### src/rtl/clas_pkg.sv
// Shared opcodes and default geometry for the pipelined carry-lookahead add/sub unit.
package clas_pkg;
   localparam logic OP_ADD = 1'b0;
   localparam logic OP_SUB = 1'b1;
   localparam int DEF_WIDTH = 32;
   localparam int DEF_SLICE = 8;
endpackage

### src/rtl/cla_slice.sv
// Combinational SLICE-bit carry-lookahead adder; zero latency, no flow control.
module cla_slice #(
   parameter int SLICE = 8
) (
   input  logic [SLICE-1:0] a,
   input  logic [SLICE-1:0] b,
   input  logic             cin,
   output logic [SLICE-1:0] sum,
   output logic             cout
);
   logic [SLICE-1:0] g;
   logic [SLICE-1:0] p;
   logic [SLICE-1:0] c;
   logic             grp_g;
   logic             grp_p;

   always_comb begin
      g = a & b;
      p = a ^ b;
      c = '0;
      c[0] = cin;
      for (int i = 0; i < SLICE - 1; i++) begin
         c[i+1] = g[i] | (p[i] & c[i]);
      end
      // Group generate/propagate gives the slice carry-out independent of the internal chain.
      grp_g = 1'b0;
      grp_p = 1'b1;
      for (int i = 0; i < SLICE; i++) begin
         grp_g = g[i] | (p[i] & grp_g);
         grp_p = grp_p & p[i];
      end
      sum  = p ^ c;
      cout = grp_g | (grp_p & cin);
   end
endmodule

### src/rtl/clas_pipe.sv
// Pipelined add/sub, one SLICE per stage; latency STAGES cycles, 1 op/cycle.
// Backpressure: whole pipe freezes when the output is held (in_ready = !out_valid || out_ready).
module clas_pipe
   import clas_pkg::*;
#(
   parameter int WIDTH = DEF_WIDTH,
   parameter int SLICE = DEF_SLICE
) (
   input  logic             clk,
   input  logic             rst,
   input  logic             in_valid,
   output logic             in_ready,
   input  logic [WIDTH-1:0] a,
   input  logic [WIDTH-1:0] b,
   input  logic             sel,
   output logic             out_valid,
   input  logic             out_ready,
   output logic [WIDTH-1:0] result,
   output logic             c_out,
   output logic             ovf,
   output logic             zero
);
   localparam int STAGES = WIDTH / SLICE;

   if ((WIDTH % SLICE) != 0 || WIDTH < SLICE) begin : g_bad_param
      $error("clas_pipe: WIDTH must be a non-zero multiple of SLICE");
   end

   // Index k holds the state entering slice k; index STAGES is the output register.
   logic             v_q  [0:STAGES];
   logic             v_d  [0:STAGES];
   logic             c_q  [0:STAGES];
   logic             c_d  [0:STAGES];
   logic [WIDTH-1:0] r_q  [0:STAGES];
   logic [WIDTH-1:0] r_d  [0:STAGES];
   logic [WIDTH-1:0] a_q  [0:STAGES-1];
   logic [WIDTH-1:0] a_d  [0:STAGES-1];
   logic [WIDTH-1:0] bp_q [0:STAGES-1];
   logic [WIDTH-1:0] bp_d [0:STAGES-1];
   logic             ovf_q;
   logic             ovf_d;
   logic             zero_q;
   logic             zero_d;

   logic [SLICE-1:0] sum_w [0:STAGES-1];
   logic             co_w  [0:STAGES-1];
   logic [WIDTH-1:0] r_last;
   logic             advance;

   for (genvar k = 0; k < STAGES; k++) begin : g_stage
      cla_slice #(.SLICE(SLICE)) u_slice (
         .a    (a_q[k][k*SLICE +: SLICE]),
         .b    (bp_q[k][k*SLICE +: SLICE]),
         .cin  (c_q[k]),
         .sum  (sum_w[k]),
         .cout (co_w[k])
      );
   end

   assign advance = !v_q[STAGES] || out_ready;

   always_comb begin
      r_last = r_q[STAGES-1];
      r_last[(STAGES-1)*SLICE +: SLICE] = sum_w[STAGES-1];
   end

   always_comb begin
      for (int k = 0; k <= STAGES; k++) begin
         v_d[k] = v_q[k];
         c_d[k] = c_q[k];
         r_d[k] = r_q[k];
      end
      for (int k = 0; k < STAGES; k++) begin
         a_d[k]  = a_q[k];
         bp_d[k] = bp_q[k];
      end
      ovf_d  = ovf_q;
      zero_d = zero_q;
      if (advance) begin
         v_d[0]  = in_valid;
         a_d[0]  = a;
         bp_d[0] = (sel == OP_SUB) ? ~b : b;
         c_d[0]  = (sel == OP_SUB);
         r_d[0]  = '0;
         for (int k = 1; k < STAGES; k++) begin
            a_d[k]  = a_q[k-1];
            bp_d[k] = bp_q[k-1];
         end
         for (int k = 0; k < STAGES; k++) begin
            v_d[k+1] = v_q[k];
            c_d[k+1] = co_w[k];
            r_d[k+1] = r_q[k];
            r_d[k+1][k*SLICE +: SLICE] = sum_w[k];
         end
         zero_d = ~|r_last;
         ovf_d  = (a_q[STAGES-1][WIDTH-1] == bp_q[STAGES-1][WIDTH-1]) &&
                  (r_last[WIDTH-1] != a_q[STAGES-1][WIDTH-1]);
      end
   end

   always_ff @(posedge clk or posedge rst) begin
      if (rst) begin
         for (int k = 0; k <= STAGES; k++) begin
            v_q[k] <= 1'b0;
            c_q[k] <= 1'b0;
            r_q[k] <= '0;
         end
         for (int k = 0; k < STAGES; k++) begin
            a_q[k]  <= '0;
            bp_q[k] <= '0;
         end
         ovf_q  <= 1'b0;
         zero_q <= 1'b0;
      end else begin
         v_q    <= v_d;
         c_q    <= c_d;
         r_q    <= r_d;
         a_q    <= a_d;
         bp_q   <= bp_d;
         ovf_q  <= ovf_d;
         zero_q <= zero_d;
      end
   end

   assign in_ready  = advance;
   assign out_valid = v_q[STAGES];
   assign result    = r_q[STAGES];
   assign c_out     = c_q[STAGES];
   assign ovf       = ovf_q;
   assign zero      = zero_q;
endmodule

### config.mk
export PLATFORM = ihp-sg13g2
export DESIGN_NAME = clas_pipe
export DESIGN_NICKNAME = d
export VERILOG_FILES = /design/src/rtl/clas_pkg.sv /design/src/rtl/cla_slice.sv /design/src/rtl/clas_pipe.sv
export SDC_FILE = /design/constraint.sdc
export NUM_CORES = 1
export LEC_CHECK = 0
export BUFFER_PORTS_ARGS = -buffer_cell sg13g2_buf_4
export CAP_MARGIN = 30
export CORE_UTILIZATION = 40
export CTS_BUF_LIST = sg13g2_buf_16
export CTS_CLUSTER_DIAMETER = 100
export DETAILED_ROUTE_END_ITERATION = 7
export GPL_ROUTABILITY_DRIVEN = 0
export GPL_TIMING_DRIVEN = 0
export SETUP_SLACK_MARGIN = 0.15
export SLEW_MARGIN = 25
export SYNTH_ARGS = -nofsm -noshare
export SYNTH_HDL_FRONTEND = slang
export SYNTH_SLANG_ARGS = --single-unit
### constraint.sdc
create_clock -name clk -period 6.7 [get_ports clk]
set_input_delay 0.335 -clock clk [delete_from_list [all_inputs] [get_ports clk]]
set_output_delay 0.335 -clock clk [all_outputs]
set_load 0.005 [all_outputs]
==> results of run 1 <==
[state kept, by name, summed over array words and instances (netlist names)]
| register | count |
|---|---|
| a_q | 80 |
| out_valid | 1 |
| v_q | 4 |
| c_q | 4 |
| ovf | 1 |
| zero | 1 |
| c_out | 1 |
| r_last | 24 |
| result | 32 |
| bp_q | 80 |
| r_q | 24 |
[final cells by class]
| type | instances | share of cell area [%] |
|---|---|---|
| clock inverter | 1 | 0.0444 |
| buffer | 93 | 2.89 |
| clock buffer | 41 | 7.58 |
| sequential | 252 | 50.3 |
| timing repair buffer | 187 | 8.61 |
| multi-input combinational | 586 | 30.4 |
| inverter | 7 | 0.155 |
[worst paths after layout]
check                      slack [ps]  cells after the start                endpoint                   from
max reg2reg                      4920                      8     a_q[60]$_DFFE_PP0P_  out_valid$_DFFE_PP0P_
max                              4820                      7                in_ready  out_valid$_DFFE_PP0P_
max in group asynchronous        5340                      6  result[27]$_DFFE_PP0P_                    rst
min in group asynchronous         580                      3  result[29]$_DFFE_PP0P_                    rst
min reg2reg                       280                      2    r_q[102]$_DFFE_PP0P_   r_q[102]$_DFFE_PP0P_
min                               270                      2    a_q[124]$_DFFE_PP0P_                  a[28]
[worst max-delay path, cell delays in order (launching register included)]
cell and delay, ps:
dfrbpq_1 170, nor2b_1 100, buf_1 100, inv_1 170, buf_1 170, buf_1 220, buf_1 220, buf_4 150
[per-layer routing]
layer,global-route usage [%],routed length (um)
Metal2,17.2,19500
Metal3,12.3,17500
Metal4,0,725
Metal5,0,0
[logic make-up after synthesis]
family	after synthesis
multiplexers	184
buffers and inverters	100
flip-flops	252
AO/OA/AOI/OAI	126
XOR/XNOR	92
AND/OR/NAND/NOR	184
[stage by stage]
| stage | instance area [sq um] | setup WS (ps) | total power [mW] |
|---|---|---|---|
| after floorplan | 20500 | 1900 | 4.36 |
| final | 24500 | 4820 | 6.20 |
| after detailed placement | 22600 | 4700 | 4.90 |
| after global placement | 22000 | 207 | 4.85 |
| after CTS | 24500 | 4790 | 6.24 |
| after global routing | 24500 | 4700 | 6.48 |
[synth_stat cells, drive strengths merged]
master  number  area share, %
or4          2           0.14
a21o         8           0.49
nor3         5           0.22
and2         7           0.31
a21oi       27            1.2
nor2        32            1.1
nand3       11           0.49
a221oi      11           0.78
or2         14           0.62
nand2       82            2.9
inv          7           0.19
nand3b       2           0.12
nand4       14           0.74
a22oi        4           0.21
nor4         8           0.48
xnor2       76            5.4
xor2        16            1.1
mux2       184             16
dfrbpq     252             60
buf         93            3.5
nor2b        2          0.088
nand2b       5           0.22
o21ai       76            3.4
[power breakdown]
group | internal (mW) | switching (mW)
logic | 0.884 | 0.733
clock network | 0.892 | 0.445
registers | 2.96 | 0.288
==> flow_summary.toml, run 1 <==
[cts]
cts_setup_buffers = 0
cts_inserted_buffers = 41
clk_pin_slew_worst_paths_ps = 20
cts_tree = "built"
clk_path_buf_depth = 3
cts_resized = 0
root_buffer = "buf_16"
cts_sinks = 252
cts_hold_buf = 0
worstSkewPairLatency_ps = 260
htreeDepth = 3

[global_route]
grt_use_total_pct = 7.25
grt_max_degree = 9
overflow = 0
antenna_found_initial = 0
grt_pass1_wl_um = 56500
grt_pass1_vias = 7809

[synthesis]
synth_cell_types = 26
avgSynthCellArea_sq_um = 21.9
synth-compound-area-share_pct = 6.03
synth_comb_area_leader = "multiplexers"
ys_seq_area_share_pct = 60.1
ys_seq_elements = 252
synth-simple-area-share_pct = 7.46
synth_xor_area_share_pct = 6.50
synth_mux_area_share_pct = 16.3
syn-num-nets = 1007
synth_cells = 938
yosysWarningCount = 1
synth_area_sq_mm = 0.0205

[floorplan]
num_rows = 59
dieArea_sq_mm = 0.0684
die_x_um = 262
initial_core_util_pct = 40.7
die_h_um = 262
io_pins = 106
tapCellCount = 0
core_area_sq_mm = 0.0504

[final_layout]
final_cells = 1167
layout_commonest_cell = "dfrbpq_1"
drive_gt1_share_pct = 12.9
nets = 1237
n_fill_cell = 2770
area_growth_pct = 19.4
finish.utilization_pct = 48.6
final_cell_mix = "252 x dfrbpq_1, 184 x mux2_1, 173 x buf_1"
seqCellArea_sq_mm = 0.0123
multi_input_area_sq_mm = 0.00744
antennaDiodeCount = 0

[sta]
max_freq_mhz = 532
finClkSkew_ps = 6.20
hold_viol_final = 0
drv_fanout = 0
drv_slew = 0
rsz0062_at_grt = "no"
whs_ps = 271
layout_min_cycle_time_ps = 1880
fin_crit_sh_pct = 28.1
worst_pin_slew_ps = 473
setup_viol = 0
fin_setup_tns_ps = 0
maxSlewHeadroom_pct = 81.1

[routing]
first_iter_violations = 269
wl_per_cell_um = 32.4
drc = 0
ant_nets = 0
via_per_inst = 6.17
wl_um = 37800
drtPass1Iterations = 4
vias = 7197

[hold_path]
min_path_type = "in2reg"

[run_status]
status = "completed"

[flow_run]
drv_cap = 0

[setup_path]
crit_required_ps = 6360
arrival_ps = 1540
end_kind = "primary output"
critical_path_class = "reg2out"
cp_max_fo = 8
start_kind = "flip-flop"

[power]
leakage_nw = 1810
ir_drop_v = 0.00332
powerDensity_mw_per_mm2 = 253

[place]
hpwl_um = 29800
dp_cells = 1125
numPortBuffers = 104
Power figures use the tool's default switching activity.
==> run 2, diff against run 1 <==
- clock period: 6.7 -> 1.88 ns (I/O delays scaled with it)
==> flow_summary.toml, run 2 (synthesis results as in run 1) <==
[routing]
wirelength_metal2_um = 19400
first_iter_violations = 364
drtPass1Iterations = 4
wl_metal3_um = 17700
metal4WireLength_um = 748
wl_per_cell_um = 32.0
drc = 0
via_per_inst = 6.14
vias = 7259
wl_um = 37900
ant_nets = 0

[final_layout]
nets = 1253
antennaDiodeCount = 0
final_cell_mix = "252 x dfrbpq_1, 184 x mux2_1, 157 x buf_1"
seqCellArea_sq_mm = 0.0123
drive_gt1_share_pct = 14.2
finish.utilization_pct = 49.2
multi_input_area_sq_mm = 0.00744
area_growth_pct = 20.9
n_fill_cell = 2740
layout_commonest_cell = "dfrbpq_1"

[power]
powerDensity_mw_per_mm2 = 892
ir_drop_v = 0.0152
power_mw = 22.1
leakage_nw = 1790

[place]
hpwl_um = 29800
numPortBuffers = 104

[global_route]
grt_use_total_pct = 7.34
grt_pass1_vias = 7958
overflow = 0
grt_max_degree = 9
grt_pass1_wl_um = 57400
antenna_found_initial = 0

[cts]
cts_sinks = 252
root_buffer = "buf_16"
cts_tree = "built"
cts_inserted_buffers = 41
htreeDepth = 3
clk_pin_slew_worst_paths_ps = 20
clk_path_buf_depth = 3
worstSkewPairLatency_ps = 260

[setup_path]
crit_required_ps = 2010
end_kind = "flip-flop"
critical_path_class = "reg2reg"
cp_max_fo = 8
arrival_ps = 1770
start_kind = "flip-flop"

[sta]
maxSlewHeadroom_pct = 85.9
hold_viol_final = 0
whs_ps = 32.1
max_freq_mhz = 611
drv_fanout = 0
setup_viol = 0
drv_slew = 0
rsz0062_at_grt = "yes"
worst_pin_slew_ps = 354
finClkSkew_ps = 5.97
fin_crit_sh_pct = 87.1
layout_min_cycle_time_ps = 1640

[floorplan]
tapCellCount = 0
initial_core_util_pct = 40.7
die_h_um = 262
num_rows = 59
core_area_sq_mm = 0.0504
io_pins = 106
die_x_um = 262
dieArea_sq_mm = 0.0684

[flow_run]
drv_cap = 0

[hold_path]
min_path_type = "in2reg"

[run_status]
status = "completed"
==> run 2: cell count changes in the layout (fill, tap and decap cells not counted) <==
cell	before	now
buf_4	104	106
inv_4	1	2
buf_1	173	157
inv_1	7	6
dlygate4sd3_1	0	15
buf_2	1	16
==> run 2: worst max-delay path: stages (launching register included) <==
cell and delay (ps):
dfrbpq_1 170, nor2b_1 110, buf_1 100, inv_1 160, buf_1 160, buf_1 210, buf_1 150, buf_1 230
mux2_1 220
==> run 2: report_power, final <==
group | switching [mW] | internal, mW
Combinational | 2.60 | 3.20
Sequential | 1.03 | 10.5
Clock | 1.59 | 3.18
Total | 5.22 | 16.9
==> run 2: metal layers <==
layer | track usage [%] | up-vias | share of wire [%]
Metal5 | 0 | - | 0
Metal2 | 17.1 | 3285 | 51
Metal1 | - | 3894 | -
Metal4 | 0.315 | 0 | 2.0
Metal3 | 12.4 | 80 | 47
==> run 2: path summary, 6_finish.rpt <==
| path | cells after the start | to | from | slack, ps |
|---|---|---|---|---|
| setup / recovery | 8 | result[18]$_DFFE_PP0P_ | out_valid$_DFFE_PP0P_ | 240 |
| hold / removal | 2 | a_q[110]$_DFFE_PP0P_ | a[14] | 30 |
| setup reg to reg | 8 | result[18]$_DFFE_PP0P_ | out_valid$_DFFE_PP0P_ | 240 |
| hold reg to reg | 2 | bp_q[125]$_DFFE_PP0P_ | bp_q[125]$_DFFE_PP0P_ | 280 |
| max in group asynchronous | 7 | zero$_DFFE_PP0P_ | rst | 600 |
| min in group asynchronous | 4 | bp_q[49]$_DFFE_PP0P_ | rst | 380 |
==> run 2: through the flow <==
step / setup slack, ps / instance area [sq um] / setup TNS [ps] / instances
after detailed placement: 30.8 / 22700 / 0 / 1125
final: 243 / 24800 / 0 / 1183
after floorplan: 470 / 20500 / 0 / 938
after global routing: 145 / 24800 / 0 / 1183
after CTS: 146 / 24600 / 0 / 1171
after global placement: -123 / 22100 / -10250 / 1042
==> run 2: area by class of cell <==
type | count | area share (%)
flip-flops and latches | 252 | 49.7
inverters | 7 | 0.175
multi-input cells | 586 | 30.0
repair buffers | 203 | 9.68
clock buffers | 41 | 7.49
plain buffers | 93 | 2.87
clock inverters | 1 | 0.0439
==> run 2: what timing repair did <==
item / in CTS / in global routing
pin swaps: 0 / 2
cloned: 0 / 0
setup buffers: 0 / 1
setup endpoints to repair: 17 / 95
hold buffers: 4 / 11
resized for setup: 3 / 15
hold endpoints to repair: 4 / 11
==> run 3, diff against run 2 <==
- CTS_BUF_LIST: sg13g2_buf_16 -> sg13g2_buf_8 sg13g2_buf_16
==> flow_summary.toml, run 3 (synthesis results as in run 1) <==
[run_status]
status = "completed"

[setup_path]
arrival_ps = 1820
end_kind = "flip-flop"
max_stage_delay_ps = 240
cp_num_buf_inv = 5
path_cells = "nor2b_1 > buf_1 > buf_1 > buf_1 > buf_1 > buf_2 > mux2_1"
cpMostUsedCell = "buf_1"
crit_required_ps = 2050
cp_top_family = "buffers and inverters"
critical_path_class = "reg2reg"
crit_slowest_cell = "buf_1"
cp_max_fo = 8
start_kind = "flip-flop"

[cts]
clk_path_buf_depth = 3
cts_tree = "built"
root_buffer = "buf_8"
worstSkewPairLatency_ps = 300
cts_inserted_buffers = 41
htreeDepth = 3
clk_pin_slew_worst_paths_ps = 20
cts_sinks = 252

[global_route]
grt_pass1_wl_um = 58300
grt_use_total_pct = 7.39
grt_pass1_vias = 8177
antenna_found_initial = 0
grt_max_degree = 9
overflow = 0

[floorplan]
core_area_sq_mm = 0.0504
io_pins = 106
initial_core_util_pct = 40.7
dieArea_sq_mm = 0.0684
die_x_um = 262
num_rows = 59
tapCellCount = 0
die_h_um = 262

[routing]
vias = 7409
wl_um = 38400
via_per_inst = 6.03
drc = 0
drtPass1Iterations = 4
wl_per_cell_um = 31.2
first_iter_violations = 339
ant_nets = 0

[power]
leakage_nw = 1770
p_clk_share_pct = 20.1
comb_power_share_pct = 26.9
p_sw_share_pct = 23.8
pwr-share-seq_pct = 53.1
power_switching_mw = 5.19
powerDensity_mw_per_mm2 = 859
p_int_mw = 16.6
ir_drop_v = 0.0151

[flow_run]
drv_cap = 0

[final_layout]
antennaDiodeCount = 0
final_cell_mix = "252 x dfrbpq_1, 184 x mux2_1, 161 x buf_1"
fin_area_sq_mm = 0.0254
final_cells = 1229
finish.utilization_pct = 50.3
seqCellArea_sq_mm = 0.0123
n_fill_cell = 2710
area_growth_pct = 23.5
drive_gt1_share_pct = 13.4
nets = 1299
layout_commonest_cell = "dfrbpq_1"
multi_input_area_sq_mm = 0.00744

[sta]
finClkSkew_ps = 10.4
drv_slew = 0
layout_min_cycle_time_ps = 1640
worst_pin_slew_ps = 379
rsz0062_at_grt = "yes"
whs_ps = 27.4
max_freq_mhz = 608
fin_crit_sh_pct = 87.4
hold_viol_final = 0
setup_viol = 0
maxSlewHeadroom_pct = 84.9
fin_setup_tns_ps = 0
drv_fanout = 0

[place]
numPortBuffers = 104
dp_cells = 1125
placed_area_sq_mm = 0.0227
hpwl_um = 29800

[hold_path]
min_path_type = "in2reg"
run 3: power groups by stage:
stage / Clock (mW) / Combinational [mW] / Sequential, mW
3_3_place_gp: 0 / 5.51 / 11.6
5_1_grt: 4.59 / 6.46 / 11.8
3_5_place_dp: 0 / 5.78 / 11.6
6_report: 4.37 / 5.86 / 11.6
4_1_cts: 4.40 / 5.89 / 11.6
2_1_floorplan: 0 / 4.19 / 11.2
run 3: tightest hold or removal path: stages:
cell and delay (ps):
buf_4 60, xnor2_1 70, o21ai_1 60
run 3: final timing paths:
check,cells after the start,endpoint,from,slack [ps]
min in group asynchronous,4,result[9]$_DFFE_PP0P_,rst,340
setup / recovery,7,result[23]$_DFFE_PP0P_,out_valid$_DFFE_PP0P_,240
setup reg to reg,7,result[23]$_DFFE_PP0P_,out_valid$_DFFE_PP0P_,240
hold reg to reg,2,bp_q[125]$_DFFE_PP0P_,bp_q[125]$_DFFE_PP0P_,280
hold / removal,3,bp_q[115]$_DFFE_PP0P_,b[19],30
max in group asynchronous,7,zero$_DFFE_PP0P_,rst,670
run 3: final cells by class:
type	instances	area share, %
timing repair buffer	249	12.4
sequential	252	48.7
clock inverter	1	0.0429
clock buffer	41	6.56
buffer	93	2.81
multi-input combinational	586	29.4
inverter	7	0.179
run 3: repair_timing:
| item | CTS | global route |
|---|---|---|
| endpoints found under the hold margin | 60 | 1 |
| gates cloned | 0 | 0 |
| hold buffers | 60 | 1 |
| setup buffers | 0 | 1 |
| gates resized for setup | 2 | 12 |
| endpoints found under the setup margin | 16 | 103 |
| pin swaps | 0 | 2 |
run 3: through the flow:
stage               setup WS (ps)  power [mW]
detailed placement           30.8        17.4
global route                  141        22.8
finish                        236        21.8
CTS                           148        21.9
global placement             -123        17.1
floorplan                     470        15.4
run 3: per-layer routing:
layer   GRT usage (%)  wire [um]  up-vias
Metal1              -          -     3979
Metal2           17.4      19900     3360
Metal3           12.4      17700       70
Metal4          0.309        816        0
Metal5              0          0        -
